## config.mk

```make
export PLATFORM = asap7
export DESIGN_NAME = gated_latch_ctrl
export DESIGN_NICKNAME = d
export VERILOG_FILES = /design/src/rtl/gated_latch_ctrl_pkg.sv /design/src/rtl/gated_latch_ctrl_rr_arbiter.sv /design/src/rtl/gated_latch_ctrl.sv
export SDC_FILE = /design/constraint.sdc
export NUM_CORES = 1
export LEC_CHECK = 0
export BUFFER_PORTS_ARGS = -buffer_cell BUFx2_ASAP7_75t_R
export CORE_AREA = 1 1 8.5 8.7
export CORNER = TC
export CTS_BUF_LIST = BUFx16f_ASAP7_75t_R
export CTS_CLUSTER_SIZE = 28
export DETAILED_ROUTE_END_ITERATION = 6
export DIE_AREA = 0 0 9.5 9.7
export GPL_TIMING_DRIVEN = 0
export SKIP_LAST_GASP = 1
export SYNTH_ARGS = -nofsm -noshare
export SYNTH_HDL_FRONTEND = slang
export SYNTH_SLANG_ARGS = --single-unit
```

## constraint.sdc

```tcl
# times in ps, capacitances in fF
create_clock -name clk -period 680 [get_ports clk]
set_clock_uncertainty 20 [all_clocks]
set_input_delay 68 -clock clk [delete_from_list [all_inputs] [get_ports clk]]
set_output_delay 68 -clock clk [all_outputs]
set_load 2 [all_outputs]
```

## src/rtl/gated_latch_ctrl_pkg.sv

```systemverilog
// Shared types for the gated SR latch sequencer.
// State encoding, operation codes and a small sizing helper.
package gated_latch_ctrl_pkg;

   typedef enum logic [2:0] {
      ST_IDLE   = 3'd0,
      ST_SETUP  = 3'd1,
      ST_ENABLE = 3'd2,
      ST_HOLD   = 3'd3,
      ST_CHECK  = 3'd4
   } state_e;

   localparam logic OP_SET = 1'b1;
   localparam logic OP_CLR = 1'b0;

   function automatic int max3(input int a, input int b, input int c);
      int m;
      m = (a > b) ? a : b;
      return (m > c) ? m : c;
   endfunction

endpackage

```

## src/rtl/gated_latch_ctrl_rr_arbiter.sv

```systemverilog
// Round-robin arbiter: lowest offset from the pointer wins.
// The pointer moves past the winner only when the grant is taken.
module rr_arbiter #(
   parameter int N = 4,
   localparam int IW = (N > 1) ? $clog2(N) : 1
) (
   input  logic          clk,
   input  logic          reset,
   input  logic [N-1:0]  req_i,
   input  logic          take_i,
   output logic          any_o,
   output logic [IW-1:0] idx_o
);

   logic [IW-1:0] ptr_q, ptr_d;

   // Search from the pointer, wrapping; closest requester wins.
   always_comb begin
      logic [IW:0]   sum;
      logic [IW-1:0] pos;
      any_o = 1'b0;
      idx_o = ptr_q;
      sum   = '0;
      pos   = '0;
      for (int i = N - 1; i >= 0; i--) begin
         sum = {1'b0, ptr_q} + (IW+1)'(i);
         if (sum >= (IW+1)'(N)) sum = sum - (IW+1)'(N);
         pos = sum[IW-1:0];
         if (req_i[pos]) begin
            any_o = 1'b1;
            idx_o = pos;
         end
      end
   end

   // Next pointer is the index after the winner.
   always_comb begin
      ptr_d = ptr_q;
      if (take_i && any_o) begin
         if (idx_o == IW'(N - 1)) ptr_d = '0;
         else                     ptr_d = idx_o + IW'(1);
      end
   end

   // Pointer register.
   always_ff @(posedge clk) begin
      if (reset) ptr_q <= '0;
      else       ptr_q <= ptr_d;
   end

endmodule

```

## src/rtl/gated_latch_ctrl.sv

```systemverilog
// Shares one gated SR latch between requesters with a
// setup/enable/hold write sequence and Q/Q_bar readback.
module gated_latch_ctrl #(
   parameter int NUM_REQ   = 4,
   parameter int SETUP_CYC = 1,
   parameter int EN_CYC    = 2,
   parameter int HOLD_CYC  = 1
) (
   input  logic               clk,
   input  logic               reset,
   input  logic [NUM_REQ-1:0] req_valid,
   input  logic [NUM_REQ-1:0] req_op,
   output logic [NUM_REQ-1:0] req_ack,
   output logic               req_err,
   output logic               latch_s,
   output logic               latch_r,
   output logic               latch_en,
   input  logic               latch_q,
   input  logic               latch_qb,
   output logic               busy,
   output logic [7:0]         err_cnt
);

   import gated_latch_ctrl_pkg::*;

   localparam int IW   = (NUM_REQ > 1) ? $clog2(NUM_REQ) : 1;
   localparam int MAXC = max3(SETUP_CYC, EN_CYC, HOLD_CYC);
   localparam int CW   = $clog2(MAXC + 1);

   state_e               state_q, state_d;
   logic [CW-1:0]        cnt_q, cnt_d;
   logic [IW-1:0]        gnt_q, gnt_d;
   logic                 op_q, op_d;
   logic                 s_q, s_d;
   logic                 r_q, r_d;
   logic                 en_q, en_d;
   logic [NUM_REQ-1:0]   ack_q, ack_d;
   logic                 err_q, err_d;
   logic                 busy_q, busy_d;
   logic [7:0]           ecnt_q, ecnt_d;
   logic                 arb_take;
   logic                 arb_any;
   logic [IW-1:0]        arb_idx;
   logic                 rd_err;

   rr_arbiter #(.N(NUM_REQ)) u_arb (
      .clk    (clk),
      .reset  (reset),
      .req_i  (req_valid),
      .take_i (arb_take),
      .any_o  (arb_any),
      .idx_o  (arb_idx)
   );

   assign rd_err = (latch_q != op_q) || (latch_qb != ~op_q);

   // Sequencer: S/R settle before EN rises and stay put until
   // EN has been low for the hold phase; S/R clear only in CHECK.
   always_comb begin
      state_d  = state_q;
      cnt_d    = cnt_q;
      gnt_d    = gnt_q;
      op_d     = op_q;
      s_d      = s_q;
      r_d      = r_q;
      en_d     = 1'b0;
      ack_d    = '0;
      err_d    = 1'b0;
      ecnt_d   = ecnt_q;
      arb_take = 1'b0;
      unique case (state_q)
         ST_IDLE: begin
            s_d = 1'b0;
            r_d = 1'b0;
            if (arb_any) begin
               arb_take = 1'b1;
               gnt_d    = arb_idx;
               op_d     = req_op[arb_idx];
               s_d      = (req_op[arb_idx] == OP_SET);
               r_d      = (req_op[arb_idx] == OP_CLR);
               cnt_d    = CW'(SETUP_CYC - 1);
               state_d  = ST_SETUP;
            end
         end
         ST_SETUP: begin
            if (cnt_q == '0) begin
               en_d    = 1'b1;
               cnt_d   = CW'(EN_CYC - 1);
               state_d = ST_ENABLE;
            end else begin
               cnt_d = cnt_q - CW'(1);
            end
         end
         ST_ENABLE: begin
            if (cnt_q == '0) begin
               cnt_d   = CW'(HOLD_CYC - 1);
               state_d = ST_HOLD;
            end else begin
               en_d  = 1'b1;
               cnt_d = cnt_q - CW'(1);
            end
         end
         ST_HOLD: begin
            if (cnt_q == '0) begin
               s_d          = 1'b0;
               r_d          = 1'b0;
               ack_d[gnt_q] = 1'b1;
               err_d        = rd_err;
               if (rd_err && ecnt_q != 8'hFF)
                  ecnt_d = ecnt_q + 8'd1;
               state_d = ST_CHECK;
            end else begin
               cnt_d = cnt_q - CW'(1);
            end
         end
         ST_CHECK: begin
            state_d = ST_IDLE;
         end
         default: begin
            s_d     = 1'b0;
            r_d     = 1'b0;
            state_d = ST_IDLE;
         end
      endcase
      busy_d = (state_d != ST_IDLE);
   end

   // State and registered outputs; reset drops the latch pins at once.
   always_ff @(posedge clk) begin
      if (reset) begin
         state_q <= ST_IDLE;
         cnt_q   <= '0;
         gnt_q   <= '0;
         op_q    <= 1'b0;
         s_q     <= 1'b0;
         r_q     <= 1'b0;
         en_q    <= 1'b0;
         ack_q   <= '0;
         err_q   <= 1'b0;
         busy_q  <= 1'b0;
         ecnt_q  <= 8'd0;
      end else begin
         state_q <= state_d;
         cnt_q   <= cnt_d;
         gnt_q   <= gnt_d;
         op_q    <= op_d;
         s_q     <= s_d;
         r_q     <= r_d;
         en_q    <= en_d;
         ack_q   <= ack_d;
         err_q   <= err_d;
         busy_q  <= busy_d;
         ecnt_q  <= ecnt_d;
      end
   end

   assign latch_s  = s_q;
   assign latch_r  = r_q;
   assign latch_en = en_q;
   assign req_ack  = ack_q;
   assign req_err  = err_q;
   assign busy     = busy_q;
   assign err_cnt  = ecnt_q;

endmodule

```

==> flow_summary.json, run 1 <==
{
  "routed_wire_length_per_instance_um": 1.22,
  "syn_inst": 157,
  "number_of_hold_violations_in_the_final_report": 0,
  "cp_data_arrival_time_ps": 316,
  "drv.max_cap_violation_count": 0,
  "combPwrFrac_pct": 22.0,
  "worst-path-max-fanout": 5,
  "power.sequential.fraction_pct": 39.1,
  "post_route_drc": 0,
  "status": "finished, final reports clean",
  "synthDominantAreaCellType": "DFFHQNx1_ASAP7_75t_R",
  "setup_fix_bufs_post_cts": 0,
  "gp_routability_congestion": 0.487,
  "grt_pass1_wl_um": 523,
  "h-tree-depth": 1,
  "critPathRequiredTime_ps": 686,
  "path_class": "reg2reg",
  "finish.instance_area_um2": 24.1,
  "synth-seq-area-share_pct": 41.2,
  "rows": 28,
  "grt_overflow": 0,
  "min_path_cells": 2,
  "critPathCaptureType": "flop",
  "power_leakage_uw": 0.0209,
  "clock.fmax_ghz": 3.22,
  "clockBufferDepth": 2,
  "totalWireLength_um": 300,
  "num_antenna_cells": 0,
  "detail_route.vias_per_cell": 5.32,
  "peakVddDrop_v": 0.00210,
  "worstSkewPairLatency_ps": 38,
  "max_slew.worst_pin.slew_ps": 56.1,
  "dpl_worst_slack_ps": 358,
  "unrepaired_setup_endpoints_after_global_routing": "no",
  "synth_top_cells_by_area": "DFFHQNx1_ASAP7_75t_R (41%), INVx1_ASAP7_75t_R (7.8%), AND3x1_ASAP7_75t_R (6.4%)",
  "yosysTopAreaCellShare_pct": 41.2,
  "post_dp_cell_area_um2": 22.8,
  "port_buffers": 28,
  "power_frac_clock_pct": 38.9,
  "clkSinkCount": 27,
  "clock_transition_at_the_registers_of_the_reported_paths_ps": 15,
  "grt_util_all_layers_pct": 4.21,
  "post-dp-hpwl_um": 237,
  "worst_r2r_path_depth": 6,
  "grt_start_max_net_pins": 17,
  "num_io_pins": 29,
  "power.density_nw_per_um2": 6240,
  "die_area_um2": 92.2,
  "first_global_vias": 1269,
  "timing.slew.headroom_pct": 82.5,
  "area_delta_synth_final_pct": 26.0,
  "final_period_utilization_pct": 45.6,
  "finalSetupViolations": 0,
  "vias": 1304,
  "root_buffer": "BUFx16f_ASAP7_75t_R",
  "p_switching_uw": 38.4,
  "netlist_area_um2": 19.1,
  "timing.final.max_slew_violations": 0,
  "setup.worst_path.start_class": "flop",
  "p_int_uw": 112,
  "chipHeight_um": 9.70,
  "core_area_um2": 56.3,
  "worst_slack_ps": 370,
  "drtPass1Iterations": 4,
  "setup_tns_ps": 0,
  "synth-warning-count": 1,
  "total_power_uw": 150,
  "drt_iter0_markers": 22,
  "switching_share_pct": 25.6,
  "floorplan.die.width_um": 9.50,
  "ant_nets": 0,
  "ctsHoldBuffers": 0,
  "synth_nets": 169,
  "nets": 202,
  "tritoncts.num_buffers": 3,
  "cts_resized": 0,
  "synth-seq-cells": 27,
  "cts_tree": "done",
  "start_util_pct": 33.9,
  "ys_types": 28,
  "final_layout_size_suffix_gt1_share_pct": 33.3,
  "timing.final.crit_period_ps": 310,
  "synthesis.area_per_instance_um2": 0.122,
  "min_path_type": "reg2reg"
}
power by group through the flow:
stage / Sequential, µW / Clock [µW] / Combinational, µW
after floorplan: 59.6 / 0 / 28.0
after global placement: 60.3 / 0 / 33.2
after detailed placement: 60.1 / 0 / 33.3
after CTS: 59.0 / 58.7 / 33.3
after global routing: 59.2 / 60.1 / 35.0
final: 58.8 / 58.4 / 33.0
sequential cells by signal, indices dropped and copies added (netlist names):
register     flops
err_cnt          8
req_ack          4
state_q          3
cnt_q            2
gnt_q            2
u_arb.ptr_q      2
busy             1
latch_en         1
latch_r          1
latch_s          1
op_q             1
req_err          1
critical path, stage by stage, from the launching register on:
cell and delay [ps]:
DFFHQNx1_ASAP7_75t_R 60, NAND2x1_ASAP7_75t_R 24, OR4x1_ASAP7_75t_R 54, OR5x1_ASAP7_75t_R 61, OR3x1_ASAP7_75t_R 41, XNOR2x1_ASAP7_75t_R 16, AND2x4_ASAP7_75t_R 20
synth_stat cells:
cell type and number:
BUFx3_ASAP7_75t_R 1, OA211x2_ASAP7_75t_R 5, OA21x2_ASAP7_75t_R 6, OR4x1_ASAP7_75t_R 4, NAND2x1_ASAP7_75t_R 12, AO21x1_ASAP7_75t_R 4, AOI21x1_ASAP7_75t_R 2, AND2x2_ASAP7_75t_R 5
AND3x1_ASAP7_75t_R 14, OAI21x1_ASAP7_75t_R 3, NOR3x1_ASAP7_75t_R 2, XNOR2x2_ASAP7_75t_R 1, INVx1_ASAP7_75t_R 34, XOR2x2_ASAP7_75t_R 1, AO221x1_ASAP7_75t_R 2, BUFx2_ASAP7_75t_R 3
OR3x1_ASAP7_75t_R 9, AO21x2_ASAP7_75t_R 1, NOR2x1_ASAP7_75t_R 7, NAND3x1_ASAP7_75t_R 1, AND2x4_ASAP7_75t_R 1, OR5x1_ASAP7_75t_R 3, AO33x2_ASAP7_75t_R 1, AO32x1_ASAP7_75t_R 1
DFFHQNx1_ASAP7_75t_R 27, XNOR2x1_ASAP7_75t_R 1, OR2x2_ASAP7_75t_R 5, OA31x2_ASAP7_75t_R 1
layout by cell type, fill, tap and decap left out, types with 2 or more instances in the layout:
master / count
INVx1_ASAP7_75t_R: 34
BUFx16f_ASAP7_75t_R: 4
OAI21x1_ASAP7_75t_R: 3
NAND2x1_ASAP7_75t_R: 12
DFFHQNx1_ASAP7_75t_R: 27
AND2x2_ASAP7_75t_R: 5
OR5x1_ASAP7_75t_R: 3
AND3x1_ASAP7_75t_R: 14
BUFx2_ASAP7_75t_R: 31
NOR3x1_ASAP7_75t_R: 2
OR4x1_ASAP7_75t_R: 4
AO21x1_ASAP7_75t_R: 4
AO221x1_ASAP7_75t_R: 2
AOI21x1_ASAP7_75t_R: 2
OA211x2_ASAP7_75t_R: 5
OR2x2_ASAP7_75t_R: 5
NOR2x1_ASAP7_75t_R: 7
OA21x2_ASAP7_75t_R: 6
OR3x1_ASAP7_75t_R: 9
final cells by class:
class | count | area [µm²]
timing repair buffer | 28 | 2.04
fill | 304 | 32.3
inverter | 34 | 1.49
sequential | 27 | 7.87
tap | 56 | 1.63
buffer | 4 | 0.306
clock buffer | 4 | 1.28
multi-input combinational | 92 | 9.43
per-stage QoR:
stage,cells,hold WS (ps),util (%)
finish,245,42.7,42.7
global placement,241,42.3,40.4
floorplan,157,39.4,-
global route,245,44.2,42.7
detailed placement,241,43.1,40.4
CTS,245,43.4,42.7
path summary, 6_finish.rpt:
kind | from | end | slack [ps]
setup / recovery | cnt_q[0]$_SDFFE_PP0P_ | err_cnt[4]$_SDFFE_PP0P_ | 370
hold / removal | cnt_q[1]$_SDFFE_PP0P_ | cnt_q[1]$_SDFFE_PP0P_ | 43
setup reg to reg | cnt_q[0]$_SDFFE_PP0P_ | err_cnt[4]$_SDFFE_PP0P_ | 370
hold reg to reg | cnt_q[1]$_SDFFE_PP0P_ | cnt_q[1]$_SDFFE_PP0P_ | 43
cells by family (layout without fill, tap and decap cells):
group | Yosys count | in the layout | share of synthesized area, %
AO/OA/AOI/OAI | 26 | 26 | 15.7
flip-flops | 27 | 27 | 41.2
buffers and inverters | 38 | 70 | 9.39
XOR/XNOR | 3 | 3 | 2.60
AND/OR/NAND/NOR | 63 | 63 | 31.1
metal layers:
metal  GRT usage (%)  routed length, µm  vias up
M7                 0                  0        -
M6                 0                  0        0
M5             0.764                  4        0
M4              2.03                 29       10
M3              7.64                131       53
M2              10.2                136      662
M1                 -                  -      579
No activity file was read; power rests on OpenSTA's default activity.
==> run 2: changes to the inputs <==
Settings changed: ABC_AREA from default to 1, CORE_AREA 1 1 8.5 8.7 to 1 1 9.6 9.8, DIE_AREA 0 0 9.5 9.7 to 0 0 10.6 10.8.
Clock period 680 ps to 272 ps, I/O delays scaled along.
==> run 2 against run 1 <==
- the run now ends with negative setup slack unresolved
- via count up 39%
- critical path depth up 5
- core utilization increased by 1.7 points
- combinational power grew to 12 times the previous value
- global-route usage is 0.63 points higher
- sequential share of layout area down 8.7 points
==> flow_summary.json, run 2 <==
{
  "final_common_cell": "INVx1_ASAP7_75t_R",
  "die_area_um2": 114,
  "min_path_type": "in2reg",
  "clkSinkCount": 27,
  "dr_wl_m3_um": 208,
  "yosys-top-cells-count": "INVx1_ASAP7_75t_R (43), DFFHQNx1_ASAP7_75t_R (27), NAND2x1_ASAP7_75t_R (24)",
  "drv.max_cap_violation_count": 0,
  "p_int_uw": 417,
  "synth-warning-count": 1,
  "synth-seq-cells": 27,
  "ys.flop_type": "DFFHQNx1_ASAP7_75t_R",
  "grt_overflow": 0,
  "clock.fmax_ghz": 3.03,
  "floorplan.die.width_um": 10.6,
  "crit_path_top_delay_cell": "DFFHQNx1_ASAP7_75t_R",
  "finalSetupViolations": 12,
  "clock_transition_at_the_registers_of_the_reported_paths_ps": 12,
  "cts_tree": "done",
  "max_slew.worst_pin.slew_ps": 64.9,
  "synthDominantAreaCellType": "DFFHQNx1_ASAP7_75t_R",
  "largest_register_ffs": 8,
  "totalWireLength_um": 427,
  "final_layout_size_suffix_gt1_share_pct": 35.9,
  "whs_ps": 15.8,
  "grt_util_all_layers_pct": 4.83,
  "chipHeight_um": 10.8,
  "yosysMostFrequentCell": "INVx1_ASAP7_75t_R",
  "m2_length_um": 174,
  "drtPass1Iterations": 2,
  "root_buffer": "BUFx16f_ASAP7_75t_R",
  "synth_nets": 230,
  "path_class": "reg2reg",
  "area_delta_synth_final_pct": 29.6,
  "violations": "negative setup slack",
  "power_frac_clock_pct": 17.2,
  "num-fill-cells": 383,
  "category_of_cells_accounting_for_the_largest_share_of_critical_path_delay": "simple AND/OR/NAND/NOR gates",
  "power_leakage_uw": 0.0297,
  "combPwrFrac_pct": 57.5,
  "globalRoutem2Util_pct": 10.7,
  "synthesis.area_per_instance_um2": 0.116,
  "gr-usage-m4_pct": 1.53,
  "gp_routability_congestion": 0.502,
  "cp.buffers_inverters": 2,
  "netlist_area_um2": 25.2,
  "worst-path-max-fanout": 5,
  "first_global_vias": 1758,
  "global_route.usage.m3_pct": 9.87,
  "m4WireLength_um": 30,
  "min_from": "req_op[3]",
  "nets": 283,
  "start_util_pct": 34.2,
  "dpl_worst_slack_ps": -69.3,
  "grt_start_max_net_pins": 16,
  "status": "finished with violations",
  "switching_share_pct": 39.6,
  "synth_top_cells_by_area": "DFFHQNx1_ASAP7_75t_R (31%), NAND2x1_ASAP7_75t_R (8.3%), AOI21x1_ASAP7_75t_R (7.9%)",
  "tritoncts.num_buffers": 3,
  "post_route_drc": 0,
  "post-dp-hpwl_um": 325,
  "worst_r2r_startpoint": "u_arb.ptr_q[0]$_SDFFE_PP0P_",
  "power.sequential.fraction_pct": 25.3,
  "unrepaired_setup_endpoints_after_global_routing": "yes",
  "clockBufferDepth": 2,
  "core_area_um2": 73.7,
  "detail_route.vias_per_cell": 5.42,
  "number_of_hold_violations_in_the_final_report": 0,
  "leading_cell_types_in_the_layout_fill_and_taps_excluded": "INVx1_ASAP7_75t_R (41), BUFx2_ASAP7_75t_R (30), DFFHQNx1_ASAP7_75t_R (27), NAND2x1_ASAP7_75t_R (21), NOR2x1_ASAP7_75t_R (19)",
  "critPathLaunch": "u_arb.ptr_q[0]$_SDFFE_PP0P_",
  "critical_path.max_stage_delay_ps": 57,
  "total_power_uw": 690,
  "worst_slack_ps": -57.6,
  "yosysTopAreaCellShare_pct": 31.2,
  "ys_types": 28,
  "async_reset_ff_share_pct": 0,
  "h-tree-depth": 1,
  "rows": 32,
  "drt_iter0_markers": 29,
  "grt_pass1_wl_um": 732,
  "num_antenna_cells": 0,
  "port_buffers": 27,
  "worstSkewPairLatency_ps": 37,
  "timing.critical_path.mode_cell": "NAND2x1_ASAP7_75t_R",
  "peakVddDrop_v": 0.00451,
  "power.density_nw_per_um2": 21100,
  "final_period_utilization_pct": 121,
  "syn_inst": 218,
  "timing.slew.headroom_pct": 79.7,
  "routed_wire_length_per_instance_um": 1.28,
  "num_io_pins": 29,
  "critPathRequiredTime_ps": 278,
  "grt_most_used_layer": "M2",
  "vias": 1811,
  "timing.final.crit_period_ps": 330,
  "p_switching_uw": 273,
  "cp_data_arrival_time_ps": 336,
  "timing.final.max_slew_violations": 0,
  "synth-seq-area-share_pct": 31.2,
  "ant_nets": 0,
  "critical_path_cell_by_cell": "BUFx12, XNOR2x1, INVx2, NAND2x1, NAND2x1, NOR2x2, OAI21x1, NAND2x2, XOR2x1, NOR2x1, OA21x2",
  "setup.worst_path.start_class": "flop",
  "critPathCaptureType": "flop"
}
## run 2: layout make-up
cell class	count	area (µm²)	area share, %
Timing Repair Buffer	48	3.92	12.0
Clock inverter	1	0.0583	0.178
Tap cell	64	1.87	5.71
Buffer	5	0.758	2.32
Sequential cell	27	7.87	24.1
Inverter	46	2.16	6.60
Clock buffer	3	0.962	2.94
Multi-Input combinational cell	140	15.1	46.2
## run 2: tightest hold or removal path, cell delays in order
cell,delay [ps]
BUFx2_ASAP7_75t_R,17
OAI21x1_ASAP7_75t_R,8
AOI21x1_ASAP7_75t_R,9
OAI21x1_ASAP7_75t_R,14
AOI21x1_ASAP7_75t_R,9
## run 2: final timing paths
check / slack [ps] / end / depth (start not counted)
max: -58 / u_arb.ptr_q[1]$_SDFFE_PP0P_ / 11
min: 16 / latch_s$_SDFFE_PP0P_ / 5
max reg2reg: -58 / u_arb.ptr_q[1]$_SDFFE_PP0P_ / 11
min reg2reg: 38 / err_cnt[6]$_SDFFE_PP0P_ / 1
## run 2: what timing repair did
action,CTS,global route
pin swaps,12,9
gates resized for setup,10,2
setup buffers,14,5
hold buffers,1,0
hold endpoints to repair,2,0
cloned,1,0
setup endpoints to repair,15,19
## run 2: kinds of logic (layout without fill, tap and decap cells)
kind of cell           Yosys count  count (layout)  synth area share, %
AO/OA/AOI/OAI                   59              59                 25.2
XOR/XNOR                         3               3                 2.02
buffers and inverters           51             103                 11.4
flip-flops                      27              27                 31.2
AND/OR/NAND/NOR                 78              78                 30.2
## run 2: metal layers
metal / vias to the layer above / part of all wire [%]
M4: 13 / 7.0
M5: 0 / 3.3
M1: 788 / -
M3: 52 / 49
M7: - / 0
M6: 0 / 0
M2: 958 / 41
## run 2: power by group through the flow
| stage | clock, µW | sequential (µW) | combinational [µW] |
|---|---|---|---|
| finish | 119 | 175 | 397 |
| global route | 124 | 176 | 417 |
| CTS | 120 | 175 | 387 |
| detailed placement | 0 | 177 | 353 |
| global placement | 0 | 177 | 352 |
| floorplan | 0 | 175 | 318 |
## run 2: per-stage QoR
stage	instance area, µm²	std cells	util, %	TNS [ps]
after detailed placement	29.3	309	39.7	-591
after global placement	29.3	309	39.7	-590
final	32.7	334	44.4	-393
after CTS	32.2	329	43.7	-413
after global routing	32.7	334	44.4	-551
after floorplan	25.4	218	-	-369
==> run 3: changes to the inputs <==
Clock period 272 ps to 270 ps, I/O delays scaled along.
==> run 3 against run 2 <==
- the flow still finishes with violations (negative setup slack)
- critical path depth did not move
- first-iteration DRC count did not move
- worst hold slack got worse by 0.086 ps
- critical path type unchanged
- highest routed layer unchanged
==> flow_summary.json, run 3 (synthesis gave the netlist of run 2 again) <==
{
  "status": "finished with violations",
  "violations": "negative setup slack",
  "power_leakage_uw": 0.0301,
  "grt_start_max_net_pins": 16,
  "final_layout_size_suffix_gt1_share_pct": 36.4,
  "h-tree-depth": 1,
  "m2_length_um": 175,
  "leading_cell_types_in_the_layout_fill_and_taps_excluded": "INVx1_ASAP7_75t_R (41), BUFx2_ASAP7_75t_R (30), DFFHQNx1_ASAP7_75t_R (27), NAND2x1_ASAP7_75t_R (21)",
  "drtPass1Iterations": 2,
  "peakVddDrop_v": 0.00455,
  "timing.final.crit_period_ps": 330,
  "clkSinkCount": 27,
  "drv.max_cap_violation_count": 0,
  "m4WireLength_um": 29,
  "grt_pass1_wl_um": 732,
  "detail_route.vias_per_cell": 5.41,
  "min_path_type": "in2reg",
  "crit_path_top_delay_cell": "DFFHQNx1_ASAP7_75t_R",
  "critPathRequiredTime_ps": 276,
  "gp_routability_congestion": 0.502,
  "number_of_hold_violations_in_the_final_report": 0,
  "clock.fmax_ghz": 3.03,
  "core_area_um2": 73.7,
  "finish.instance_area_um2": 32.9,
  "post-dp-hpwl_um": 325,
  "start_util_pct": 34.2,
  "postLayoutCoreUtil_pct": 44.6,
  "post_route_drc": 0,
  "path_class": "reg2reg",
  "final_common_cell": "INVx1_ASAP7_75t_R",
  "drt_iter0_markers": 29,
  "unrepaired_setup_endpoints_after_global_routing": "yes",
  "die_area_um2": 114,
  "finalSetupViolations": 12,
  "timing.final.max_slew_violations": 0,
  "worst-path-max-fanout": 5,
  "setup_tns_ps": -415,
  "num_io_pins": 29,
  "critical_path_cell_by_cell": "BUFx12, XNOR2x1, INVx2, NAND2x1, NAND2x1, NOR2x2, OAI21x1, NAND2x2, XOR2x1, NOR2x1, OA21x2",
  "timing.critical_path.mode_cell": "NAND2x1_ASAP7_75t_R",
  "floorplan.die.width_um": 10.6,
  "port_buffers": 27,
  "largest_register_ffs": 8,
  "grt_util_all_layers_pct": 4.83,
  "tritoncts.num_buffers": 3,
  "grt_overflow": 0,
  "area_delta_synth_final_pct": 30.3,
  "cp_data_arrival_time_ps": 336,
  "critical_path.max_stage_delay_ps": 57,
  "num_antenna_cells": 0,
  "max_slew.worst_pin.slew_ps": 64.9,
  "clockBufferDepth": 2,
  "chipHeight_um": 10.8,
  "final_period_utilization_pct": 122,
  "totalWireLength_um": 429,
  "routed_wire_length_per_instance_um": 1.28,
  "cp.buffers_inverters": 2,
  "dr_wl_m3_um": 210,
  "cts_tree": "done",
  "critPathCaptureType": "flop",
  "power.density_nw_per_um2": 21200,
  "rows": 32,
  "vias": 1818,
  "num-fill-cells": 384,
  "ant_nets": 0,
  "timing.slew.headroom_pct": 79.7,
  "setup.worst_path.start_class": "flop",
  "worst_slack_ps": -59.5,
  "category_of_cells_accounting_for_the_largest_share_of_critical_path_delay": "simple AND/OR/NAND/NOR gates",
  "root_buffer": "BUFx16f_ASAP7_75t_R",
  "post_dp_cell_area_um2": 29.3,
  "clock_transition_at_the_registers_of_the_reported_paths_ps": 12,
  "first_global_vias": 1758,
  "nets": 285,
  "worstSkewPairLatency_ps": 37
}
run 3: area by class of cell:
class | count | area, µm² | area share [%]
plain buffers | 5 | 0.758 | 2.31
clock buffers | 3 | 0.962 | 2.93
clock inverters | 1 | 0.0583 | 0.177
inverters | 46 | 2.16 | 6.56
multi-input cells | 140 | 15.1 | 45.9
flip-flops and latches | 27 | 7.87 | 23.9
well taps | 64 | 1.87 | 5.68
repair buffers | 50 | 4.10 | 12.5
run 3: power by group:
group	internal (µW)	switching, µW	total, µW
Combinational	184	218	401
Clock	78.1	41.6	120
Sequential	160	16.2	176
Total	421	275	697
run 3: final timing paths:
check / cells past startpoint / to / slack [ps] / startpoint
min: 5 / latch_s$_SDFFE_PP0P_ / 16 / req_op[3]
max reg2reg: 11 / u_arb.ptr_q[1]$_SDFFE_PP0P_ / -60 / u_arb.ptr_q[0]$_SDFFE_PP0P_
max: 11 / u_arb.ptr_q[1]$_SDFFE_PP0P_ / -60 / u_arb.ptr_q[0]$_SDFFE_PP0P_
min reg2reg: 1 / err_cnt[6]$_SDFFE_PP0P_ / 38 / err_cnt[7]$_SDFFE_PP0P_
run 3: per-layer routing:
metal  up-vias  part of all wire, %  global-route usage, %
M1         792                    -                      -
M2         961                   41                   10.7
M3          52                   49                   9.87
M4          13                  6.8                   1.53
M5           0                  3.3                   1.28
M6           0                    0                      0
M7           -                    0                      0
run 3: timing repair:
action	in CTS	in global routing
hold buffers	1	0
cloned	1	0
setup endpoints to repair	16	19
setup buffers	14	7
gates resized for setup	10	2
hold endpoints to repair	3	0
pin swaps	12	12
run 3: worst reg2reg max path, stage delays in order, from the launching register on:
cell	delay, ps
DFFHQNx1_ASAP7_75t_R	57
BUFx12_ASAP7_75t_R	35
XNOR2x1_ASAP7_75t_R	33
INVx2_ASAP7_75t_R	14
NAND2x1_ASAP7_75t_R	13
NAND2x1_ASAP7_75t_R	19
NOR2x2_ASAP7_75t_R	18
OAI21x1_ASAP7_75t_R	31
NAND2x2_ASAP7_75t_R	17
XOR2x1_ASAP7_75t_R	27
NOR2x1_ASAP7_75t_R	13
OA21x2_ASAP7_75t_R	22
run 3: metrics by stage:
step	hold slack [ps]	total power [µW]	setup slack [ps]	std cells
6_report	15.7	697	-59.5	336
5_1_grt	18.3	723	-75.3	336
4_1_cts	15.3	687	-61.1	329
3_5_place_dp	38.2	534	-71.3	309
3_3_place_gp	38.1	533	-72.2	309
2_1_floorplan	31.2	497	-54.2	218
